<file path="config.mk">
export PLATFORM = ihp-sg13g2
export DESIGN_NAME = mod_mult_seq_23x23_flat
export DESIGN_NICKNAME = d
export VERILOG_FILES = /design/src/rtl/mod_mult_seq_23x23_if.sv /design/src/rtl/mod_mult_seq_23x23.sv /design/src/flat_wrapper.sv
export SDC_FILE = /design/constraint.sdc
export NUM_CORES = 1
export LEC_CHECK = 0
export BUFFER_PORTS_ARGS = -buffer_cell sg13g2_buf_4
export CORE_MARGIN = 22
export CORE_UTILIZATION = 45
export CTS_CLUSTER_DIAMETER = 120
export DETAILED_ROUTE_END_ITERATION = 10
export GPL_TIMING_DRIVEN = 0
export SLEW_MARGIN = 20
export SYNTH_ARGS = -nofsm -noshare
export SYNTH_HDL_FRONTEND = slang
export SYNTH_SLANG_ARGS = --single-unit
</file>
<file path="constraint.sdc">
create_clock -name clk_i -period 5.1 [get_ports clk_i]
set_clock_uncertainty 0.1 [all_clocks]
set_input_delay 0.51 -clock clk_i [delete_from_list [all_inputs] [get_ports clk_i]]
set_output_delay 0.51 -clock clk_i [all_outputs]
set_load 0.01 [all_outputs]
</file>
<file path="src/rtl/mod_mult_seq_23x23_if.sv">
// Handshake and data bundle for the sequential 23x23 multiplier.
//   start   : request strobe from the requester, sampled only while the multiplier is idle
//   a, b    : operands, captured on the accepting edge
//   busy    : high while a multiplication is in progress
//   done    : one-cycle pulse, product valid while high
//   product : a*b zero-extended to P_W bits, held until the next completion
// master = requester side, slave = multiplier side.
interface mod_mult_seq_23x23_if #(
   parameter int unsigned A_W = 23,
   parameter int unsigned P_W = 48
);
   logic           start;
   logic [A_W-1:0] a;
   logic [A_W-1:0] b;
   logic           busy;
   logic           done;
   logic [P_W-1:0] product;

   modport master (
      output start, a, b,
      input  busy, done, product
   );

   modport slave (
      input  start, a, b,
      output busy, done, product
   );
endinterface

</file>
<file path="src/rtl/mod_mult_seq_23x23.sv">
// Radix-2 shift-and-add unsigned multiplier, one multiplier bit per clock.
// Produces the 48-bit product that feeds the fixed-modulus reduction stage.
//   clk_i  : clock, all state updates on the rising edge
//   rst_i  : synchronous active-high reset, aborts any operation in flight
//   mul_io : slave side of mod_mult_seq_23x23_if (start/a/b in, busy/done/product out)
// Latency is A_W cycles from accept to done; a new start is accepted in the done cycle.
module mod_mult_seq_23x23 #(
   parameter int unsigned A_W = 23,
   parameter int unsigned P_W = 48
) (
   input  logic                 clk_i,
   input  logic                 rst_i,
   mod_mult_seq_23x23_if.slave  mul_io
);

   localparam int unsigned AccW = 2 * A_W;
   localparam int unsigned CntW = $clog2(A_W) + 1;
   localparam logic [CntW-1:0] CntLast = CntW'(A_W - 1);

   if (P_W < AccW) begin : g_bad_pw
      $error("P_W must be at least 2*A_W");
   end

   typedef enum logic [0:0] {StIdle, StBusy} state_e;

   state_e          state_q, state_d;
   logic [AccW-1:0] a_sh_q, a_sh_d;
   logic [A_W-1:0]  b_sh_q, b_sh_d;
   logic [AccW-1:0] acc_q, acc_d;
   logic [CntW-1:0] cnt_q, cnt_d;
   logic [P_W-1:0]  product_q, product_d;
   logic            done_q, done_d;
   logic [AccW-1:0] acc_sum;

   // Product never exceeds 2*A_W bits, so this add cannot overflow.
   assign acc_sum = acc_q + (b_sh_q[0] ? a_sh_q : '0);

   always_comb begin
      state_d   = state_q;
      a_sh_d    = a_sh_q;
      b_sh_d    = b_sh_q;
      acc_d     = acc_q;
      cnt_d     = cnt_q;
      product_d = product_q;
      done_d    = 1'b0;
      unique case (state_q)
         StIdle: begin
            if (mul_io.start) begin
               a_sh_d              = '0;
               a_sh_d[A_W-1:0]     = mul_io.a;
               b_sh_d              = mul_io.b;
               acc_d               = '0;
               cnt_d               = '0;
               state_d             = StBusy;
            end
         end
         StBusy: begin
            acc_d  = acc_sum;
            a_sh_d = a_sh_q << 1;
            b_sh_d = b_sh_q >> 1;
            cnt_d  = cnt_q + 1'b1;
            if (cnt_q == CntLast) begin
               // Capture includes this edge's addition; upper bits zero-filled.
               product_d           = '0;
               product_d[AccW-1:0] = acc_sum;
               done_d              = 1'b1;
               state_d             = StIdle;
            end
         end
         default: state_d = StIdle;
      endcase
   end

   always_ff @(posedge clk_i) begin
      if (rst_i) begin
         state_q   <= StIdle;
         a_sh_q    <= '0;
         b_sh_q    <= '0;
         acc_q     <= '0;
         cnt_q     <= '0;
         product_q <= '0;
         done_q    <= 1'b0;
      end else begin
         state_q   <= state_d;
         a_sh_q    <= a_sh_d;
         b_sh_q    <= b_sh_d;
         acc_q     <= acc_d;
         cnt_q     <= cnt_d;
         product_q <= product_d;
         done_q    <= done_d;
      end
   end

   assign mul_io.busy    = (state_q == StBusy);
   assign mul_io.done    = done_q;
   assign mul_io.product = product_q;

endmodule
</file>
<file path="src/flat_wrapper.sv">
// flat-port wrapper written by rule: the top's interface ports become plain ports
module mod_mult_seq_23x23_flat 
#(
   parameter int unsigned A_W = 23,
   parameter int unsigned P_W = 48
)
  (clk_i, rst_i, mul_io_start, mul_io_a, mul_io_b, mul_io_busy, mul_io_done, mul_io_product);
  mod_mult_seq_23x23_if #(.A_W(A_W), .P_W(P_W)) mul_io_i ();
  input  logic clk_i;
  input  logic rst_i;
  input wire logic [$bits(mul_io_i.start)-1:0] mul_io_start;
  input wire logic [$bits(mul_io_i.a)-1:0] mul_io_a;
  input wire logic [$bits(mul_io_i.b)-1:0] mul_io_b;
  output wire logic [$bits(mul_io_i.busy)-1:0] mul_io_busy;
  output wire logic [$bits(mul_io_i.done)-1:0] mul_io_done;
  output wire logic [$bits(mul_io_i.product)-1:0] mul_io_product;
  assign mul_io_i.start = mul_io_start;
  assign mul_io_i.a = mul_io_a;
  assign mul_io_i.b = mul_io_b;
  assign mul_io_busy = mul_io_i.busy;
  assign mul_io_done = mul_io_i.done;
  assign mul_io_product = mul_io_i.product;
  mod_mult_seq_23x23 #(.A_W(A_W), .P_W(P_W)) u_core (.clk_i(clk_i), .rst_i(rst_i), .mul_io(mul_io_i));
endmodule
</file>
# After elaboration in Yosys (flattened, before gate mapping)
# Index checks and enable logic that the tools add are counted.
word_totals:
  ff_bits: 169
  in_bits: 49
  out_inout_bits: 50
  wordCells: 27
classes:
  n_addsub: 2
  n_eq_ne: 2
  mux: 13
  bitwise_logic: 1
  reduce_logical: 2
ops:
  columns: ["operator", "count"]
  rows:
  - ["one-hot mux 46 bit (2 select lines)", 2]
  - ["two-way mux 46 bit", 3]
  - ["adder 46 bit", 1]
  - ["one-hot mux 23 bit (2 select lines)", 1]
  - ["two-way mux 23 bit", 1]
  - ["one-hot mux 6 bit (2 select lines)", 1]
  - ["adder 6 x 1 -> 6 bit, second input constant", 1]
  - ["equality test 6 x 5 -> 1 bit, second input constant", 1]
  - ["two-way mux 6 bit", 1]
  - ["two-way mux 1 bit", 3]
  - ["inequality test 2 bit, second input constant", 1]
  - ["one-hot mux 1 bit (2 select lines)", 1]
  - ["AND reduction 2 bit", 1]
  - ["OR reduction 2 bit", 1]
  - ["inverter 1 bit", 1]

# Longest topological paths before layout
# Gate-level depths: netlist of run 1.
depth:
  depth_word: 3
  depth_mapped: 17
  ltp_nobuf: 12

# Worst setup path after synthesis of run 1
# No wires, ideal clock.
synth_path:
  path_kind: "register to register"
  startpoint: "register u_core.b_sh_q[0]"
  endpoint: "register u_core.product_q[31] (netlist: u_core.mul_io.product[31])"
  setup_ns: 0.128
  t_arrival_ns: 1.788
  required_time_ns: 4.872
  setup_slack_ns: 3.084
  stages_incl_launch_ff: 15
  path_buffers: 3
  period_less_slack_ns: 2.016
  path_cell_list: "dfrbpq_1 buf_16 buf_8 o21ai_1 a221oi_1 a221oi_1 a22oi_1 o21ai_1 buf_4 o21ai_1 nand4_1 a21oi_1 nand2b_2 mux2_1 o21ai_1"
synth_between:
  elab_chain_len: 2
synth_rtl:
  columns: ["element", "line_no", "source"]
  rows:
  - ["start: declaration", "mod_mult_seq_23x23.sv:28", "logic [A_W-1:0] b_sh_q, b_sh_d;"]
  - ["start signal: assignment", "mod_mult_seq_23x23.sv:86", "b_sh_q <= b_sh_d;"]
  - ["two-way mux 46 bit", "mod_mult_seq_23x23.sv:36", "assign acc_sum = acc_q + (b_sh_q[0] ? a_sh_q : '0);"]
  - ["adder 46 bit", "mod_mult_seq_23x23.sv:36", null]
  - ["end signal: assignment", "mod_mult_seq_23x23.sv:89", "product_q <= product_d;"]
  - ["end: declaration", "mod_mult_seq_23x23.sv:31", "logic [P_W-1:0] product_q, product_d;"]
# Every way passes these cells.
# A chain may end at the register's enable or synchronous reset.

# Worst setup path in the final report of run 1
layout_path:
  startpoint: "register u_core.b_sh_q[0]"
  endpoint: "register u_core.product_q[4] (netlist: u_core.mul_io.product[4])"
# The elaborated chain is that of the path after synthesis.

==> results by group, run 1 <==
Run status
  – Status: finished, violations left
  – Failing checks: max-fanout violations

Power
  – Static leakage: 1.53 uW
  – Pwr/cell area: 126 nW/um^2
  – VDD IR max: 3.66 mV

Drt
  – Via count: 13516
  – Routed wl Metal3: 30600 um
  – Drt initial violations: 1074
  – Post-DR vias/cell: 6.30
  – Max Used Layer: Metal5
  – Metal4 WL post-DR: 5170 um
  – Final WL: 67100 um
  – DR pass1 iterations: 5
  – Wl on Metal2: 30600 um
  – Antenna Nets Post-Route: 0
  – Routed wire per std cell: 31.3 um
  – Drt drc: 0

Floorplanning
  – Die width: 269 um
  – Row Count: 59
  – Die H: 269 um
  – IO Pins: 99
  – Initial Utilization: 45.5%
  – Overall die area: 72500 sq um
  – CORE AREA: 50200 sq um
  – Tap Cells: 0

Logic synthesis
  – Post-Syn Area: 22900 sq um
  – Synth warn: 1
  – FF+latch count, synth: 169
  – Sequential share of the synthesized area: 36.2%
  – Mean post-synth cell area: 13.5 sq um
  – Cell variety after synth: 45
  – Synth Instances: 1691
  – Ys flop type: dfrbpq_1

Clock network
  – Htree depth: 5
  – Clk root buf: buf_8
  – Clock slew at reported path FFs: 0.03 ns
  – CTS Hold Bufs: 0
  – Worst skew pair latency: 0.39 ns
  – TritonCTS clock tree: done
  – Num CTS Buffers: 49
  – Clock Path Buffers: 3
  – Clk sinks: 169

Layout
  – Fraction of layout cells with a size suffix above 1: 10.6%
  – FF+latch area: 8280 sq um
  – Ant. Diodes: 0
  – Fillers: 2910
  – Final net count: 2187
  – Core Util, Final: 55.7%
  – Synthesis-to-layout area growth: 22.4%
  – Multi-input logic area: 12400 sq um
  – Final Instance Count excl. Fillers: 2145
  – Fin area: 28000 sq um

Worst setup path
  – Data arrival time of the worst path: 4.89 ns
  – Critical path startpoint category: flip-flop
  – Crit Path Class: flip-flop to flip-flop
  – Worst setup startpoint: u_core.b_sh_q[0]
  – Crit end category: flip-flop
  – Most used cell, CP: buf_1
  – Family with the most delay on the worst path: buffers and inverters
  – Crit-path max cell delay: 0.28 ns
  – Worst R2R Path Depth: 24
  – Reg2reg start: u_core.b_sh_q[0]
  – Crit-path cells: buf_16 -> buf_8 -> buf_1 -> buf_4 -> buf_1 -> buf_4 -> buf_1 -> buf_4 -> buf_1 -> buf_4 -> buf_1 -> buf_4 -> buf_1 -> buf_2 -> buf_2 -> buf_1 -> buf_2 -> buf_2 -> buf_1 -> nand2_1 -> xnor2_1 -> nor2_1 -> a21oi_1 -> nor2_1
  – CP Data Required Time: 5.25 ns
  – Slowest stage cell, crit path: buf_1
  – R2r endpoint: u_core.mul_io.product[4]
  – CP max FO: 8
  – Reg2reg setup slack: 0.36 ns
  – WP buf/inv: 19

STA
  – Tmin final: 4.74 ns
  – Pins over their slew limit: 0
  – Headroom to the max-slew limit: 81.7%
  – Final setup viols: 0
  – Tcrit/Tclk final: 93.0%
  – Worst-margin pin slew: 0.458 ns
  – Final Hold Vio Count: 0
  – Max-fanout violation count: 1
  – Setup TNS: 0 ns
  – RSZ-0062 raised after global routing: no
  – Peak Freq: 211 MHz
  – PnR worst setup slack: 0.356 ns

Global route
  – Number of global-route vias before repair: 12988
  – Initial antenna violation count: 0
  – First-pass GRT wire length: 98500 um
  – Largest net degree at the start of global routing: 17
  – GR Overflow Total: 0
  – Total GRT Usage: 12.2%

Placement
  – Placed Instances: 2087
  – Pre-CTS setup slack: 0.209 ns
  – PortBufs: 94
  – Dpl hpwl: 53900 um
  – Routability cong.: 0.517
  – Placed Area: 26400 sq um

Min path
  – HP Start: u_core.mul_io.product[34]
  – Hold/Removal Path Class: flip-flop to flip-flop
  – Hold path cells: 2
  – Hold endpoint: u_core.mul_io.product[34]

Flow run
  – Count of maximum capacitance violations: 0
[worst reg2reg max path: cells and delay by family, from the launching register on]
kind | cells | stage delay, ns
compound gates | 1 | 0.07
xor+xnor | 1 | 0.19
buf+inv | 19 | 3.79
flops | 1 | 0.21
simple gates | 3 | 0.24
[placed cells by master, fill, tap and decap left out, types with 2 or more instances in the layout]
master,count
dfrbpq_1,169
nor3_1,74
buf_1,254
nand3b_1,23
inv_2,3
a21o_1,31
nand2b_1,10
inv_1,68
a21oi_2,8
and3_1,2
nand2_1,226
nor2b_1,57
buf_2,20
tielo,2
nand3_1,63
nor2_1,158
buf_8,50
a22oi_1,48
xnor2_1,57
or4_1,3
nor2_2,2
nor4_1,11
and3_2,2
a21oi_1,180
o21ai_1,163
nor3_2,4
nand4_1,9
xor2_1,34
or2_1,12
a221oi_1,16
and2_1,31
and4_1,2
buf_16,19
tiehi,169
buf_4,108
or3_1,2
mux2_1,43
a21o_2,5
[synthesized netlist by cell type, types with 48 or more instances]
cell type / count / area [sq um]
nor3_1: 74 / 671
nand2_1: 226 / 1640
xnor2_1: 57 / 827
nor2_1: 158 / 1150
buf_1: 123 / 893
inv_1: 59 / 321
nand3_1: 63 / 572
nor2b_1: 57 / 517
a22oi_1: 48 / 521
o21ai_1: 163 / 1480
dfrbpq_1: 169 / 8280
a21oi_1: 180 / 1630
[cell type report]
| cell class | count | share of cell area (%) |
|---|---|---|
| buffer | 175 | 6.42 |
| clock buffer | 49 | 5.38 |
| clock inverter | 9 | 0.175 |
| inverter | 63 | 1.27 |
| multi-input combinational | 1282 | 44.4 |
| sequential | 169 | 29.6 |
| tie | 171 | 4.44 |
| timing repair buffer | 227 | 8.34 |
[metal layers]
layer	vias up	global-route usage, %
Metal1	6598	-
Metal2	6217	28.5
Metal3	660	19.9
Metal4	41	0.807
Metal5	-	0.323
[state kept, by name, indices dropped and copies added (netlist names)]
| signal | count |
|---|---|
| u_core.a_sh_q | 46 |
| u_core.acc_q | 46 |
| u_core.b_sh_q | 23 |
| u_core.cnt_q | 6 |
| u_core.mul_io.busy | 1 |
| u_core.mul_io.done | 1 |
| u_core.mul_io.product | 46 |
[through the flow]
stage	total power (uW)	hold WS (ns)
after floorplan	2000	0.171
after CTS	3540	0.195
after detailed placement	2120	0.190
final	3530	0.193
after global placement	2090	0.181
after global routing	3630	0.169
[how the worst max path moves through the flow]
stage,end,cells after the start
6_report,u_core.mul_io.product[4],24
5_1_grt,u_core.acc_q[4],23
4_1_cts,u_core.mul_io.product[4],24
3_5_place_dp,u_core.mul_io.product[4],24
3_3_place_gp,u_core.mul_io.product[45],14
2_1_floorplan,u_core.mul_io.product[31],14
[logic make-up after synthesis]
group                  after synthesis  synth area share [%]
AND/OR/NAND/NOR                    697                  25.6
XOR/XNOR                            91                  5.78
flip-flops                         169                  36.2
multiplexers                        43                  3.41
buffers and inverters              238                  9.41
AO/OA/AOI/OAI                      451                  19.5
other                                2                0.0635
[repair_timing]
item | 4_1_cts | 5_1_grt
endpoints found under the hold margin | 0 | 0
setup buffers | 0 | 0
endpoints found under the setup margin | 0 | 11
gates resized for setup | 0 | 2
[power breakdown]
group	switching [uW]	internal, uW	total [uW]
logic	176	97.7	274
clock network	486	937	1420
registers	8.56	1820	1830
total	671	2860	3530
No activity file was read; power rests on OpenSTA's default activity.
==> inputs of run 2 (changes only) <==
- CORE_UTILIZATION: 45 -> 52
- PLACE_DENSITY: not set -> 0.71
==> run 2 against run 1 <==
Against the previous run: the flow still finishes with violations (max-fanout violations); core utilization grew 8.6 points; first-iteration DRC count shrank 9.7%; combinational power shrank 1%; highest routed layer unchanged; fmax shrank 0.61%; critical path depth shrank 1; register-to-register slack lost 0.03 ns; total power shrank 0.46%; worst setup slack lost 0.029 ns; via count shrank 0.31%; count of clock-buffer cells in the layout is the same; routed wire length shrank 3.5%.
==> results by group, run 2 (synthesis gave the netlist of run 1 again) <==
Worst setup path
  – R2r endpoint: u_core.mul_io.product[10]
  – CP Data Required Time: 5.24 ns
  – Reg2reg start: u_core.b_sh_q[0]
  – CP Depth: 23
  – CP max FO: 8
  – Most used cell, CP: buf_1
  – Data arrival time of the worst path: 4.91 ns
  – Worst R2R Path Depth: 23
  – Family with the most delay on the worst path: buffers and inverters
  – Crit-path max cell delay: 0.28 ns
  – CP endpoint: u_core.mul_io.product[10]
  – Crit end category: flip-flop
  – Crit-path cells: buf_16 -> buf_8 -> buf_1 -> buf_4 -> buf_1 -> buf_4 -> buf_1 -> buf_4 -> buf_1 -> buf_4 -> buf_1 -> buf_4 -> buf_1 -> buf_2 -> buf_2 -> buf_1 -> buf_1 -> buf_2 -> buf_2 -> nand2_1 -> xor2_1 -> xnor2_1 -> a21oi_1
  – Slowest stage cell, crit path: buf_1
  – Crit Path Class: flip-flop to flip-flop
  – WP buf/inv: 19
  – Reg2reg setup slack: 0.33 ns
  – Critical path startpoint category: flip-flop
  – Worst setup startpoint: u_core.b_sh_q[0]

Global route
  – Largest net degree at the start of global routing: 17
  – First-pass GRT wire length: 96600 um
  – Number of global-route vias before repair: 12865
  – Initial antenna violation count: 0
  – Total GRT Usage: 13.3%
  – GR Overflow Total: 0

Power
  – Pwr/cell area: 126 nW/um^2
  – Final total power: 3510 uW
  – VDD IR max: 3.27 mV
  – Static leakage: 1.11 uW

Layout
  – Fraction of layout cells with a size suffix above 1: 10.6%
  – Ant. Diodes: 0
  – Fillers: 2384
  – Commonest cells after routing, fill and taps aside: buf_1, nand2_1, a21oi_1, dfrbpq_1, tiehi
  – Core Util, Final: 64.3%
  – Commonest non-fill, non-tap cell in the layout: buf_1
  – Final net count: 2187
  – Synthesis-to-layout area growth: 22.4%

Drt
  – Drt initial violations: 970
  – Drt drc: 0
  – Wl on Metal2: 29400 um
  – DR pass1 iterations: 5
  – Antenna Nets Post-Route: 0
  – Final WL: 64800 um
  – Routed wl Metal3: 28900 um
  – Via count: 13474
  – Metal4 WL post-DR: 6000 um
  – Routed wire per std cell: 30.2 um
  – Post-DR vias/cell: 6.28

STA
  – Tcrit/Tclk final: 93.6%
  – Final Hold Vio Count: 0
  – Setup TNS: 0 ns
  – Headroom to the max-slew limit: 82.5%
  – Peak Freq: 210 MHz
  – Tmin final: 4.77 ns
  – Final setup viols: 0
  – RSZ-0062 raised after global routing: no
  – Pins over their slew limit: 0
  – Worst-margin pin slew: 0.438 ns
  – Max-fanout violation count: 1

Flow run
  – Count of maximum capacitance violations: 0

Run status
  – Status: finished, violations left
  – Failing checks: max-fanout violations

Min path
  – Hold path cells: 2
  – Hold/Removal Path Class: flip-flop to flip-flop

Clock network
  – Num CTS Buffers: 49
  – Clk sinks: 169
  – CTS Hold Bufs: 0
  – TritonCTS clock tree: done
  – Htree depth: 5
  – Clock slew at reported path FFs: 0.03 ns
  – Clock Path Buffers: 3
  – Clk root buf: buf_8
  – Worst skew pair latency: 0.38 ns

Floorplanning
  – Initial Utilization: 52.5%
  – CORE AREA: 43500 sq um
  – Row Count: 55
  – Die width: 254 um
  – Overall die area: 64300 sq um
  – IO Pins: 99
  – Tap Cells: 0
  – Die H: 254 um

Placement
  – Routability cong.: 0.516
  – Dpl hpwl: 52300 um
  – PortBufs: 94
[run 2: cell counts in the layout (fill, tap and decap cells not counted)]
No cell type changed its count.
[run 2: tightest hold or removal path, cell delays in order (launching register included)]
cell and delay (ns):
dfrbpq_1 0.17, nand2_1 0.03, a21oi_1 0.05
[run 2: how the worst min path moves through the flow]
stage                                   start                   endpoint  slack [ns]
finish              u_core.mul_io.product[28]  u_core.mul_io.product[28]        0.19
global route                 u_core.b_sh_q[7]           u_core.b_sh_q[6]        0.21
CTS                          u_core.b_sh_q[7]           u_core.b_sh_q[6]        0.20
detailed placement  u_core.mul_io.product[28]  u_core.mul_io.product[28]        0.19
global placement             u_core.b_sh_q[7]           u_core.b_sh_q[6]        0.18
floorplan                   u_core.b_sh_q[22]          u_core.b_sh_q[21]        0.17
[run 2: cell type report]
class	instances	area, sq um	share of cell area, %
multi-input combinational	1282	12400	44.4
clock buffer	49	1500	5.38
inverter	63	354	1.27
sequential	169	8280	29.6
clock inverter	9	49.0	0.175
timing repair buffer	227	2330	8.34
tie	171	1240	4.44
buffer	175	1800	6.42
[run 2: timing repair]
action	CTS	global route
setup buffers	0	0
resized for setup	0	2
endpoints found under the setup margin	0	9
[run 2: through the flow]
step | area [sq um] | setup slack (ns) | std cells | hold slack (ns)
final | 28000 | 0.327 | 2145 | 0.193
after global routing | 28000 | 0.0975 | 2145 | 0.209
after CTS | 28000 | 0.196 | 2145 | 0.196
after detailed placement | 26400 | 0.200 | 2087 | 0.190
after global placement | 25400 | 2.23 | 1954 | 0.182
after floorplan | 24100 | 3.08 | 1860 | 0.171
[run 2: where the power goes]
| group | total [uW] | internal [uW] | switching (uW) |
|---|---|---|---|
| logic | 270 | 97.7 | 172 |
| clock network | 1410 | 937 | 475 |
| registers | 1830 | 1820 | 8.09 |
| total | 3510 | 2860 | 655 |
[run 2: routing by layer]
metal,share of wire [%],GRT usage [%],vias up
Metal2,45,32.0,6169
Metal4,9.3,0.696,35
Metal1,-,-,6577
Metal5,0.77,0.166,-
Metal3,45,21.3,693
